**src/rtl/idelay_tap_ctrl.sv**
```systemverilog
// Tap-load sequencer for IDELAY lines: EN_VTC off, LOAD, settle, readback check, EN_VTC on.
// Aborts to FINISH if IDELAYCTRL ready drops during the active part of the sequence.
module idelay_tap_ctrl #(
  parameter int NUM_CH   = 4,
  parameter int TAP_W    = 9,
  parameter int MAX_TAP  = 511,
  parameter int VTC_WAIT = 16
) (
  input  logic                    ref_clk_400m,
  input  logic                    reset_n,
  input  logic                    i_idelay_rdy,
  input  logic                    i_req,
  input  logic [NUM_CH-1:0]       i_ch_mask,
  input  logic [NUM_CH*TAP_W-1:0] i_cnt_value,
  input  logic [NUM_CH*TAP_W-1:0] i_cnt_value_out,
  output logic [NUM_CH*TAP_W-1:0] o_cnt_value,
  output logic [NUM_CH-1:0]       o_load,
  output logic [NUM_CH-1:0]       o_en_vtc,
  output logic                    o_busy,
  output logic                    o_done,
  output logic [NUM_CH-1:0]       o_err_mask,
  output logic                    o_abort
);

  typedef enum logic [2:0] {
    IDLE, WAIT_RDY, VTC_OFF, LOAD, SETTLE, VERIFY, FINISH
  } state_t;

  state_t                    state_q, state_d;
  logic [7:0]                cnt_q, cnt_d;
  logic [NUM_CH-1:0]         mask_q, mask_d;
  logic [NUM_CH*TAP_W-1:0]   taps_q, taps_d;
  logic [NUM_CH-1:0]         err_q, err_d;
  logic                      abort_q, abort_d;
  logic [NUM_CH*TAP_W-1:0]   clamped;
  logic [NUM_CH-1:0]         mismatch;

  always_ff @(posedge ref_clk_400m or negedge reset_n) begin
    if (!reset_n) begin
      state_q <= IDLE;
      cnt_q   <= '0;
      mask_q  <= '0;
      taps_q  <= '0;
      err_q   <= '0;
      abort_q <= 1'b0;
    end else begin
      state_q <= state_d;
      cnt_q   <= cnt_d;
      mask_q  <= mask_d;
      taps_q  <= taps_d;
      err_q   <= err_d;
      abort_q <= abort_d;
    end
  end

  always_comb begin
    logic [TAP_W-1:0] tap;
    tap      = '0;
    clamped  = '0;
    mismatch = '0;
    for (int unsigned n = 0; n < NUM_CH; n++) begin
      tap = i_cnt_value[n*TAP_W +: TAP_W];
      clamped[n*TAP_W +: TAP_W] = (tap > TAP_W'(MAX_TAP)) ? TAP_W'(MAX_TAP) : tap;
      mismatch[n] = (i_cnt_value_out[n*TAP_W +: TAP_W] != taps_q[n*TAP_W +: TAP_W]);
    end
  end

  always_comb begin
    state_d = state_q;
    cnt_d   = cnt_q;
    mask_d  = mask_q;
    taps_d  = taps_q;
    err_d   = err_q;
    abort_d = abort_q;
    unique case (state_q)
      IDLE: begin
        if (i_req) begin
          mask_d  = i_ch_mask;
          taps_d  = clamped;
          err_d   = '0;
          abort_d = 1'b0;
          if (i_ch_mask == '0) begin
            state_d = FINISH;
          end else if (!i_idelay_rdy) begin
            state_d = WAIT_RDY;
          end else begin
            state_d = VTC_OFF;
            cnt_d   = 8'(VTC_WAIT - 1);
          end
        end
      end
      WAIT_RDY: begin
        if (i_idelay_rdy) begin
          state_d = VTC_OFF;
          cnt_d   = 8'(VTC_WAIT - 1);
        end
      end
      VTC_OFF: begin
        if (!i_idelay_rdy) begin
          state_d = FINISH;
          abort_d = 1'b1;
        end else if (cnt_q == '0) begin
          state_d = LOAD;
        end else begin
          cnt_d = cnt_q - 8'd1;
        end
      end
      LOAD: begin
        if (!i_idelay_rdy) begin
          state_d = FINISH;
          abort_d = 1'b1;
        end else begin
          state_d = SETTLE;
          cnt_d   = 8'd1;
        end
      end
      SETTLE: begin
        if (!i_idelay_rdy) begin
          state_d = FINISH;
          abort_d = 1'b1;
        end else if (cnt_q == '0) begin
          state_d = VERIFY;
        end else begin
          cnt_d = cnt_q - 8'd1;
        end
      end
      VERIFY: begin
        state_d = FINISH;
        if (!i_idelay_rdy) abort_d = 1'b1;
        else               err_d   = mask_q & mismatch;
      end
      FINISH:  state_d = IDLE;
      default: state_d = IDLE;
    endcase
  end

  always_comb begin
    o_en_vtc = '1;
    o_load   = '0;
    o_busy   = 1'b0;
    o_done   = 1'b0;
    unique case (state_q)
      WAIT_RDY:                o_busy = 1'b1;
      VTC_OFF, SETTLE, VERIFY: begin
        o_busy   = 1'b1;
        o_en_vtc = ~mask_q;
      end
      LOAD: begin
        o_busy   = 1'b1;
        o_en_vtc = ~mask_q;
        o_load   = mask_q;
      end
      FINISH:  o_done = 1'b1;
      default: ;
    endcase
  end

  assign o_cnt_value = taps_q;
  assign o_err_mask  = err_q;
  assign o_abort     = abort_q;

endmodule
```
**config.mk**
```make
export PLATFORM = asap7
export DESIGN_NAME = idelay_tap_ctrl
export DESIGN_NICKNAME = d
export VERILOG_FILES = /design/src/rtl/idelay_tap_ctrl.sv
export SDC_FILE = /design/constraint.sdc
export NUM_CORES = 1
export LEC_CHECK = 0
export BUFFER_PORTS_ARGS = -buffer_cell BUFx2_ASAP7_75t_R
export CORE_MARGIN = 1
export CORE_UTILIZATION = 40
export CORNER = BC
export CTS_CLUSTER_DIAMETER = 8
export DETAILED_ROUTE_END_ITERATION = 10
export HOLD_SLACK_MARGIN = 6.0
export PLACE_DENSITY = 0.7
export SETUP_SLACK_MARGIN = 20.0
export SKIP_LAST_GASP = 1
export SLEW_MARGIN = 20
export SYNTH_ARGS = -nofsm -noshare
export SYNTH_HDL_FRONTEND = slang
export SYNTH_SLANG_ARGS = --single-unit
```
**constraint.sdc**
```tcl
# times in ps, capacitances in fF
create_clock -name ref_clk_400m -period 220 [get_ports ref_clk_400m]
set_input_delay 33 -clock ref_clk_400m [delete_from_list [all_inputs] [get_ports ref_clk_400m]]
set_output_delay 33 -clock ref_clk_400m [all_outputs]
set_load 2 [all_outputs]
```
==> flow_metrics.env, run 1 <==
export IMPL_status="finished, final reports clean"
export IMPL_wl_m2_um=441
export IMPL_criticalPathCategory="flip-flop to primary output"
export IMPL_maximum_number_of_pins_on_one_net_before_global_route_repair=43
export IMPL_synth_xor_area_share_pct=11.13
export IMPL_fp_dieH_um=12.92
export IMPL_cts_tree="built"
export IMPL_gp_routability_congestion=0.5556
export IMPL_netlist_cell_type_count=28
export IMPL_cts_sinks=56
export IMPL_design_final_nets=671
export IMPL_clock_tree_htree_level_count=2
export IMPL_first_pass_iters=4
export IMPL_cts_clk_slew_worst_paths_ps=22
export IMPL_insertion_delay_ps=44
export IMPL_detail_route_wirelength_mm=1.160
export IMPL_max_slew_worst_pin_slew_ps=85.94
export IMPL_worstSetupEndpointType="primary output"
export IMPL_detail_route_drc_violations=0
export IMPL_post_dp_hpwl_um=825.9
export IMPL_seq_area_frac_synth_pct=44.51
export IMPL_final_max_slew_violation_count=0
export IMPL_fp_row_count=40
export IMPL_final_layout_size_suffix_gt1_share_pct=45.42
export IMPL_timing_hold_ws_ps=6.851
export IMPL_floorplan_initialDensity_pct=40.68
export IMPL_area_growth_syn_to_layout_pct=44.88
export IMPL_routed_wire_length_per_instance_um=1.731
export IMPL_groute_usage_overall_pct=7.773
export IMPL_simple_gate_area_share_of_the_yosys_netlist_pct=19.35
export IMPL_r2r_start="state_q[1]"
export IMPL_dr_wl_m3_um=528
export IMPL_synth_compound_area_share_pct=17.09
export IMPL_port_buffer_count=130
export IMPL_layout_cells_most_common="BUFx2_ASAP7_75t_R"
export IMPL_p_per_area_mw_per_mm2=37750
export IMPL_setup_worst_path_start_class="flip-flop"
export IMPL_setup_viol_count_final=0
export IMPL_maxCapViolCount=0
export IMPL_cts_buffer_depth=2
export IMPL_setup_total_negative_slack_ps=0
export IMPL_overall_die_width_um=12.92
export IMPL_ant_nets=0
export IMPL_first_iter_violations=48
export IMPL_synth_fa_ha_area_share_pct=0
export IMPL_num_vias=4015
export IMPL_timing_clock_skew_ps=3.474
export IMPL_unrepaired_setup_endpoints_after_global_routing="true"
export IMPL_timing_final_crit_share_pct=95.09
export IMPL_cp_data_arrival_time_ps=176
export IMPL_grt_pass1_vias=3819
export IMPL_area_of_the_die_um2=166.9
export IMPL_power_leakage_nw=36.59
export IMPL_synth_comb_area_leader="simple AND/OR/NAND/NOR gates"
export IMPL_mostFrequentLayoutCells="BUFx2_ASAP7_75t_R, DFFASRHQNx1_ASAP7_75t_R, TIEHIx1_ASAP7_75t_R, INVx1_ASAP7_75t_R, AO21x1_ASAP7_75t_R"
export IMPL_root_buffer="BUFx4_ASAP7_75t_R"
export IMPL_slew_limit_headroom_pct=73.14
export IMPL_globalRouteOverflowTotal=0
export IMPL_synthCells=340
export IMPL_worst_path_max_fanout=5
export IMPL_hp_class="input pin to async pin"
export IMPL_ys_warn_count=1
export IMPL_final_hold_viol_count=0
export IMPL_post_layout_total_power_mw=2.608
export IMPL_postSynthAreaPerCell_um2=0.1403
export IMPL_cts_buffers=5
export IMPL_vdd_drop_max_mv=13.25
export IMPL_grt_pass1_wl_mm=1.710
export IMPL_antenna_diode_count=0
export IMPL_synth_cell_area_um2=47.69
export IMPL_m4_length_um=130
export IMPL_pin_count=131
export IMPL_r2r_worst_path_cells=7
export IMPL_timing_critical_path_required_ps=187
export IMPL_avgViaCountPerCell=5.993
export IMPL_worst_slack_ps=10.80
export IMPL_pre_cts_ws_ps=28.69
export IMPL_fmax_mhz=4780
export IMPL_min_period_ps=209.2
export IMPL_startpoint="state_q[1]"
export IMPL_floorplan_core_area_um2=117.2
export IMPL_post_synthesis_register_bit_count=56
==> registers in the layout, indices dropped and copies added, names as in the netlist <==
signal       count
o_abort          1
cnt_q            8
mask_q           4
state_q          3
o_err_mask       4
o_cnt_value     36
==> repair_timing <==
| action | in CTS | in global routing |
|---|---|---|
| pin swaps | 2 | 7 |
| hold buffers | 42 | 0 |
| cloned | 0 | 8 |
| resized for setup | 14 | 14 |
| setup buffers | 8 | 8 |
| endpoints found under the setup margin | 10 | 54 |
| endpoints found under the hold margin | 64 | 0 |
==> kinds of logic after synthesis <==
family	Yosys count
compound gates	80
xor+xnor	33
buf+inv	69
flops	56
other cells	1
simple gates	101
==> final timing paths <==
path,endpoint,slack [ps]
max,o_en_vtc[0],11
min,o_cnt_value[23],7
max reg2reg,cnt_q[2],22
min reg2reg,cnt_q[7],38
max in group asynchronous,cnt_q[4],145
min in group ref_clk_400m,o_cnt_value[23],11
==> where the power goes <==
group	switching, mW	total [mW]	internal [mW]	leakage [nW]
combinational	0.676	1.59	0.914	29.8
clock	0.113	0.170	0.0578	0.429
sequential	0.219	0.847	0.628	6.37
total	1.01	2.61	1.60	36.6
==> metal layers <==
layer | part of all wire (%) | GRT usage, %
M7 | 0 | 0
M6 | 0 | 0
M5 | 5.1 | 2.783
M4 | 11 | 2.357
M3 | 46 | 15.08
M2 | 38 | 18.04
==> stage by stage <==
stage	instances	area, µm²	util [%]
final	670	69.09	58.94
after global routing	670	69.09	58.94
after CTS	654	66.48	56.72
after detailed placement	598	61.86	52.77
after global placement	598	61.86	52.77
after floorplan	395	50.10	-
==> cell type report <==
class | count | area [µm²]
tap | 80 | 2.333
timing repair buffer | 206 | 17.25
tie | 56 | 2.449
inverter | 52 | 2.304
sequential | 56 | 21.23
clock inverter | 1 | 0.07290
clock buffer | 5 | 0.5103
multi-input combinational | 214 | 22.95
fill | 604 | 48.13
==> synthesized netlist by cell type (all sizes together) <==
cell / count / area, µm²
TIEHI: 1 / 0.04374
AOI211: 1 / 0.1750
XNOR2: 33 / 5.307
OAI22: 5 / 0.7290
INV: 52 / 2.274
AND3: 8 / 0.6998
NAND2: 9 / 0.7873
BUF: 17 / 1.458
OAI21: 3 / 0.3499
AND4: 4 / 0.4082
NAND3: 2 / 0.3208
DFFASRHQN: 56 / 21.23
AND5: 1 / 0.1166
AOI21: 5 / 0.5832
OA21: 5 / 0.5103
OR4: 9 / 0.9185
AND2: 3 / 0.2624
AO221: 2 / 0.3062
AO21: 49 / 4.287
OR3: 6 / 0.5249
AO22: 3 / 0.3937
OR2: 8 / 0.6998
AO32: 7 / 0.8165
NOR2: 50 / 4.374
OR5: 1 / 0.1166
==> worst max-delay path, cell delays in order, from the launching register on <==
cell	delay (ps)
DFFASRHQNx1_ASAP7_75t_R	45
BUFx3_ASAP7_75t_R	19
XNOR2x1_ASAP7_75t_R	17
BUFx3_ASAP7_75t_R	18
OR2x2_ASAP7_75t_R	17
BUFx3_ASAP7_75t_R	14
(Power assumes the default switching activity.)
==> run 2: changes to the inputs <==
--- a/config.mk
+++ b/config.mk
@@ -6,6 +6,7 @@
 export NUM_CORES = 1
 export LEC_CHECK = 0
 export BUFFER_PORTS_ARGS = -buffer_cell BUFx2_ASAP7_75t_R
+export CORE_ASPECT_RATIO = 1.75
 export CORE_MARGIN = 1
 export CORE_UTILIZATION = 40
 export CORNER = BC
==> run 2 against run 1 <==
  * Via count fell by 3.8%
  * Core utilization decreased by 1.6 points
  * Register-to-register slack about the same
  * Die area grew 1.0%
  * Setup slack got worse by 1.4 ps
  * Final area is 2.6% lower
  * First-iteration DRC count is 50% higher
  * Critical path depth did not move
  * Non-clock buffer count is 14 lower
  * Sequential share of layout area up 0.82 points
  * Flip-flop and latch count stayed put
  * Wire length decreased by 4.7%
  * Highest routed layer unchanged
==> flow_metrics.env, run 2 (synthesis results as in run 1) <==
export IMPL_power_leakage_nw=33.67
export IMPL_p_per_area_mw_per_mm2=37320
export IMPL_cp_data_arrival_time_ps=178
export IMPL_design_final_nets=657
export IMPL_fin_cells=684
export IMPL_insertion_delay_ps=44
export IMPL_routed_wire_length_per_instance_um=1.617
export IMPL_num_fill_cells=658
export IMPL_clock_tree_htree_level_count=2
export IMPL_layout_cells_most_common="BUFx2_ASAP7_75t_R"
export IMPL_first_iter_violations=72
export IMPL_final_hold_viol_count=0
export IMPL_timing_clock_skew_ps=2.960
export IMPL_cts_buffer_depth=2
export IMPL_largest_reg_flops=36
export IMPL_detail_route_drc_violations=0
export IMPL_antenna_diode_count=0
export IMPL_fp_row_count=53
export IMPL_maxCapViolCount=0
export IMPL_mostFrequentLayoutCells="BUFx2_ASAP7_75t_R, DFFASRHQNx1_ASAP7_75t_R, TIEHIx1_ASAP7_75t_R, INVx1_ASAP7_75t_R, NOR2x1_ASAP7_75t_R"
export IMPL_max_slew_worst_pin_slew_ps=85.96
export IMPL_criticalPathCategory="flip-flop to primary output"
export IMPL_fp_dieH_um=16.45
export IMPL_cts_clk_slew_worst_paths_ps=22
export IMPL_worst_path_max_fanout=7
export IMPL_cts_tree="built"
export IMPL_setup_worst_path_start_class="flip-flop"
export IMPL_cp_cell_sequence="BUFx6f > BUFx4f > AND2x2 > AO21x1 > BUFx2"
export IMPL_floorplan_initialDensity_pct=40.60
export IMPL_cp_top_family="buffers and inverters"
export IMPL_groute_usage_overall_pct=8.155
export IMPL_slew_limit_headroom_pct=73.14
export IMPL_sequential_area_um2=21.23
export IMPL_timing_critical_path_buf_inv=3
export IMPL_timing_critical_path_required_ps=187
export IMPL_cell_internal_pwr_mw=1.527
export IMPL_status="finished, final reports clean"
export IMPL_maximum_number_of_pins_on_one_net_before_global_route_repair=36
export IMPL_grt_pass1_wl_mm=1.743
export IMPL_worstSetupEndpointType="primary output"
export IMPL_fmax_mhz=4749
export IMPL_pin_count=131
export IMPL_area_of_the_die_um2=168.6
export IMPL_ant_nets=0
export IMPL_floorplan_core_area_um2=117.5
export IMPL_p_switching_mw=0.9842
export IMPL_pwr_share_comb_pct=58.4
export IMPL_cts_sinks=56
export IMPL_detail_route_wirelength_mm=1.106
export IMPL_switching_share_of_power_pct=39.19
export IMPL_numPlacedInstances=626
export IMPL_multiInputGateArea_um2=22.72
export IMPL_setup_total_negative_slack_ps=0
export IMPL_vdd_drop_max_mv=7.916
export IMPL_setup_viol_count_final=0
export IMPL_final_layout_size_suffix_gt1_share_pct=43.60
export IMPL_area_growth_syn_to_layout_pct=41.12
export IMPL_gp_routability_congestion=0.5483
export IMPL_unrepaired_setup_endpoints_after_global_routing="true"
export IMPL_globalRouteOverflowTotal=0
export IMPL_cts_buffers=5
export IMPL_avgViaCountPerCell=5.649
export IMPL_grt_pass1_vias=3898
export IMPL_critPathMaxStageDelay_ps=48
export IMPL_hp_class="input pin to async pin"
export IMPL_clock_power_share_pct=8.2
export IMPL_min_period_ps=210.6
export IMPL_first_pass_iters=4
export IMPL_post_dp_hpwl_um=874.6
export IMPL_final_max_slew_violation_count=0
export IMPL_port_buffer_count=130
export IMPL_timing_final_crit_share_pct=95.71
export IMPL_pwr_share_seq_pct=33.4
export IMPL_overall_die_width_um=10.25
export IMPL_critPathSlowestCell="DFFASRHQNx1_ASAP7_75t_R"
export IMPL_root_buffer="BUFx4_ASAP7_75t_R"
export IMPL_num_vias=3864
==> run 2: cell types whose count changed in the layout (fill, tap and decap cells not counted), moves of 2 or more <==
cell                 previous run  this run
BUFx2_ASAP7_75t_R             162       168
BUFx4f_ASAP7_75t_R              3         1
BUFx3_ASAP7_75t_R              28        19
BUFx12f_ASAP7_75t_R             2         0
NOR2x1_ASAP7_75t_R             48        50
BUFx16f_ASAP7_75t_R             2         0
NOR2x2_ASAP7_75t_R              2         0
BUFx4_ASAP7_75t_R               8         5
==> run 2: final cells by class <==
cell class / count / share of cell area, %
clock buffer: 7 / 1.127
sequential: 56 / 31.54
timing repair buffer: 192 / 21.82
clock inverter: 1 / 0.1300
tap: 106 / 4.593
multi-input combinational: 214 / 33.75
inverter: 52 / 3.401
tie: 56 / 3.640
==> run 2: metrics by stage <==
step | instance area (µm²) | total power, mW | hold slack (ps) | utilization, % | worst slack [ps]
2_1_floorplan | 50.10 | 1.904 | 16.10 | - | 30.80
3_3_place_gp | 62.50 | 2.227 | 37.41 | 53.22 | 23.65
3_5_place_dp | 62.50 | 2.241 | 37.72 | 53.22 | 20.78
4_1_cts | 67.21 | 2.517 | 8.370 | 57.22 | 8.625
5_1_grt | 67.30 | 2.608 | 6.506 | 57.30 | 4.357
6_report | 67.30 | 2.512 | 6.313 | 57.30 | 9.441
==> run 2: power groups by stage <==
stage / combinational [mW] / sequential, mW / clock, mW
2_1_floorplan: 1.08 / 0.824 / 0
3_3_place_gp: 1.36 / 0.864 / 0
3_5_place_dp: 1.37 / 0.866 / 0
4_1_cts: 1.47 / 0.840 / 0.210
5_1_grt: 1.53 / 0.855 / 0.219
6_report: 1.47 / 0.838 / 0.205
==> run 2: routing by layer <==
| metal | track usage, % | vias up | wire length (µm) |
|---|---|---|---|
| M1 | - | 1520 | - |
| M2 | 15.45 | 2040 | 341 |
| M3 | 17.63 | 215 | 575 |
| M4 | 2.144 | 89 | 98 |
| M5 | 4.478 | 0 | 91 |
| M6 | 0 | 0 | 0 |
| M7 | 0 | - | 0 |
==> run 2: worst paths after layout <==
path | startpoint | end | slack, ps | depth (start not counted)
max | state_q[1] | o_busy | 9 | 5
min | reset_n | o_cnt_value[33] | 6 | 2
max reg2reg | state_q[2] | cnt_q[2] | 22 | 7
min reg2reg | cnt_q[7] | cnt_q[7] | 38 | 1
max in group asynchronous | reset_n | o_cnt_value[24] | 149 | 3
min in group ref_clk_400m | i_cnt_value[5] | o_cnt_value[5] | 11 | 3
==> run 2: timing repair <==
item / CTS / global route
endpoints found under the setup margin: 11 / 10
hold buffers: 42 / 0
pin swaps: 1 / 1
setup buffers: 7 / 1
hold endpoints to repair: 64 / 0
gates cloned: 0 / 0
resized for setup: 8 / 0
==> run 3: changes to the inputs <==
--- a/config.mk
+++ b/config.mk
@@ -5,7 +5,7 @@
 export SDC_FILE = /design/constraint.sdc
 export NUM_CORES = 1
 export LEC_CHECK = 0
-export BUFFER_PORTS_ARGS = -buffer_cell BUFx2_ASAP7_75t_R
+export BUFFER_PORTS_ARGS = -buffer_cell BUFx4_ASAP7_75t_R
 export CORE_ASPECT_RATIO = 1.75
 export CORE_MARGIN = 1
 export CORE_UTILIZATION = 40
==> run 3 against run 2 <==
  * Worst hold slack gained 5.5 ps
  * Combinational power grew 15%
  * Wire length grew 4.8%
  * First-iteration DRC count grew 71%
  * Non-clock buffer count grew 9
  * Flip-flop and latch count is the same
  * Register-to-register slack lost 6 ps
  * Clock skew grew 0.61 ps
  * Highest routed layer unchanged
==> flow_metrics.env, run 3 (synthesis results as in run 1) <==
export IMPL_insertion_delay_ps=45
export IMPL_r2r_start="state_q[1]"
export IMPL_timing_clock_skew_ps=3.566
export IMPL_detail_route_wirelength_mm=1.159
export IMPL_status="finished, final reports clean"
export IMPL_hp_class="input pin to async pin"
export IMPL_floorplan_core_area_um2=117.5
export IMPL_setup_reg_to_reg_worst_slack_ps=16
export IMPL_detail_route_drc_violations=0
export IMPL_design_final_nets=666
export IMPL_setup_worst_path_start_class="flip-flop"
export IMPL_area_of_the_die_um2=168.6
export IMPL_cts_sinks=56
export IMPL_globalRouteOverflowTotal=0
export IMPL_first_iter_violations=123
export IMPL_maxCapViolCount=0
export IMPL_min_period_ps=210.4
export IMPL_cts_clk_slew_worst_paths_ps=22
export IMPL_antenna_diode_count=0
export IMPL_cts_buffers=5
export IMPL_final_max_slew_violation_count=0
export IMPL_gp_routability_congestion=0.5349
export IMPL_pre_cts_ws_ps=21.57
export IMPL_slew_limit_headroom_pct=60.93
export IMPL_pin_count=131
export IMPL_cp_data_arrival_time_ps=177
export IMPL_largest_reg_flops=36
export IMPL_timing_final_crit_share_pct=95.64
export IMPL_routed_wire_length_per_instance_um=1.675
export IMPL_final_layout_size_suffix_gt1_share_pct=44.54
export IMPL_ant_nets=0
export IMPL_setup_total_negative_slack_ps=0
export IMPL_layout_cells_most_common="BUFx4_ASAP7_75t_R"
export IMPL_overall_die_width_um=10.25
export IMPL_floorplan_initialDensity_pct=40.60
export IMPL_post_dp_hpwl_um=893.6
export IMPL_r2r_worst_path_cells=7
export IMPL_worstSetupEndpointType="primary output"
export IMPL_cp_cell_sequence="INVx1 > OR3x2 > NOR2x1 > BUFx4"
export IMPL_grt_pass1_vias=3864
export IMPL_port_buffer_count=130
export IMPL_cp_top_family="flip-flops"
export IMPL_fp_dieH_um=16.45
export IMPL_timing_critical_path_buf_inv=2
export IMPL_cts_tree="built"
export IMPL_mostFrequentLayoutCells="BUFx4_ASAP7_75t_R, DFFASRHQNx1_ASAP7_75t_R, TIEHIx1_ASAP7_75t_R, INVx1_ASAP7_75t_R, NOR2x1_ASAP7_75t_R"
export IMPL_worst_path_max_fanout=5
export IMPL_cts_buffer_depth=2
export IMPL_final_hold_viol_count=0
export IMPL_fmax_mhz=4752
export IMPL_vdd_drop_max_mv=8.217
export IMPL_unrepaired_setup_endpoints_after_global_routing="true"
export IMPL_root_buffer="BUFx4_ASAP7_75t_R"
export IMPL_worst_slack_ps=9.584
export IMPL_first_pass_iters=3
export IMPL_area_growth_syn_to_layout_pct=51.73
export IMPL_avgViaCountPerCell=5.616
export IMPL_fp_row_count=53
export IMPL_final_core_utilization_pct=61.61
export IMPL_p_per_area_mw_per_mm2=37720
export IMPL_criticalPathCategory="flip-flop to primary output"
export IMPL_critical_path_reg2reg_endpoint="cnt_q[2]"
export IMPL_groute_usage_overall_pct=8.414
export IMPL_max_slew_worst_pin_slew_ps=125.0
export IMPL_num_vias=3886
export IMPL_critPathMaxStageDelay_ps=48
export IMPL_maximum_number_of_pins_on_one_net_before_global_route_repair=57
export IMPL_clock_tree_htree_level_count=2
export IMPL_setup_viol_count_final=0
export IMPL_grt_pass1_wl_mm=1.782
export IMPL_timing_critical_path_required_ps=187
export IMPL_power_leakage_nw=39.31
export IMPL_critPathSlowestCell="DFFASRHQNx1_ASAP7_75t_R"
## run 3: cell count changes in the layout (fill, tap and decap cells not counted), moves of 2 or more
cell	previous run	this run
BUFx6f_ASAP7_75t_R	5	7
BUFx4_ASAP7_75t_R	5	129
BUFx3_ASAP7_75t_R	19	23
BUFx2_ASAP7_75t_R	168	43
BUFx12f_ASAP7_75t_R	0	2
BUFx4f_ASAP7_75t_R	1	3
## run 3: power by group
part	total, mW	switching [mW]	internal [mW]	leakage [nW]
Clock	0.205	0.114	0.0915	0.652
Combinational	1.69	0.681	1.00	32.3
Sequential	0.838	0.210	0.628	6.37
Total	2.73	1.01	1.72	39.3
## run 3: through the flow
stage,hold WS (ps),power [mW],cells,cell area (µm²)
3_5_place_dp,38.52,2.379,626,66.24
6_report,11.77,2.730,692,72.36
5_1_grt,10.89,2.824,692,72.36
2_1_floorplan,16.10,1.904,395,50.10
4_1_cts,11.64,2.693,685,71.49
3_3_place_gp,37.32,2.362,626,66.24
## run 3: worst register-to-register path, stage delays in order, from the launching register on
cell and delay, ps:
DFFASRHQNx1_ASAP7_75t_R 48, BUFx6f_ASAP7_75t_R 18, BUFx4f_ASAP7_75t_R 16, AND2x2_ASAP7_75t_R 16
AO32x1_ASAP7_75t_R 25, OA21x2_ASAP7_75t_R 31, AO21x1_ASAP7_75t_R 18, AO221x2_ASAP7_75t_R 20
## run 3: layout make-up
type / count / area (µm²)
clock buffers: 7 / 0.8165
flip-flops and latches: 56 / 21.23
inverters: 52 / 2.318
tie cells: 56 / 2.449
well taps: 106 / 3.091
repair buffers: 201 / 19.62
fillers: 640 / 45.10
multi-input cells: 214 / 22.83
## run 3: worst max-delay path by stage
stage,start,endpoint,depth (start not counted)
6_report,state_q[2],o_load[0],4
5_1_grt,state_q[2],o_load[1],4
4_1_cts,state_q[1],o_en_vtc[3],5
3_5_place_dp,state_q[2],cnt_q[2],5
3_3_place_gp,state_q[2],cnt_q[2],5
2_1_floorplan,state_q[1],cnt_q[2],7
## run 3: routing by layer
layer	up-vias	global-route usage, %	routed length, µm
M2	2045	15.34	339
M7	-	0	0
M3	225	18.98	630
M1	1538	-	-
M4	78	2.468	104
M6	0	0	0
M5	0	3.937	84
## run 3: timing repair
action | in CTS | in global routing
setup endpoints to repair | 11 | 22
resized for setup | 18 | 5
hold buffers | 42 | 0
setup buffers | 10 | 7
pin swaps | 2 | 3
hold endpoints to repair | 50 | 0
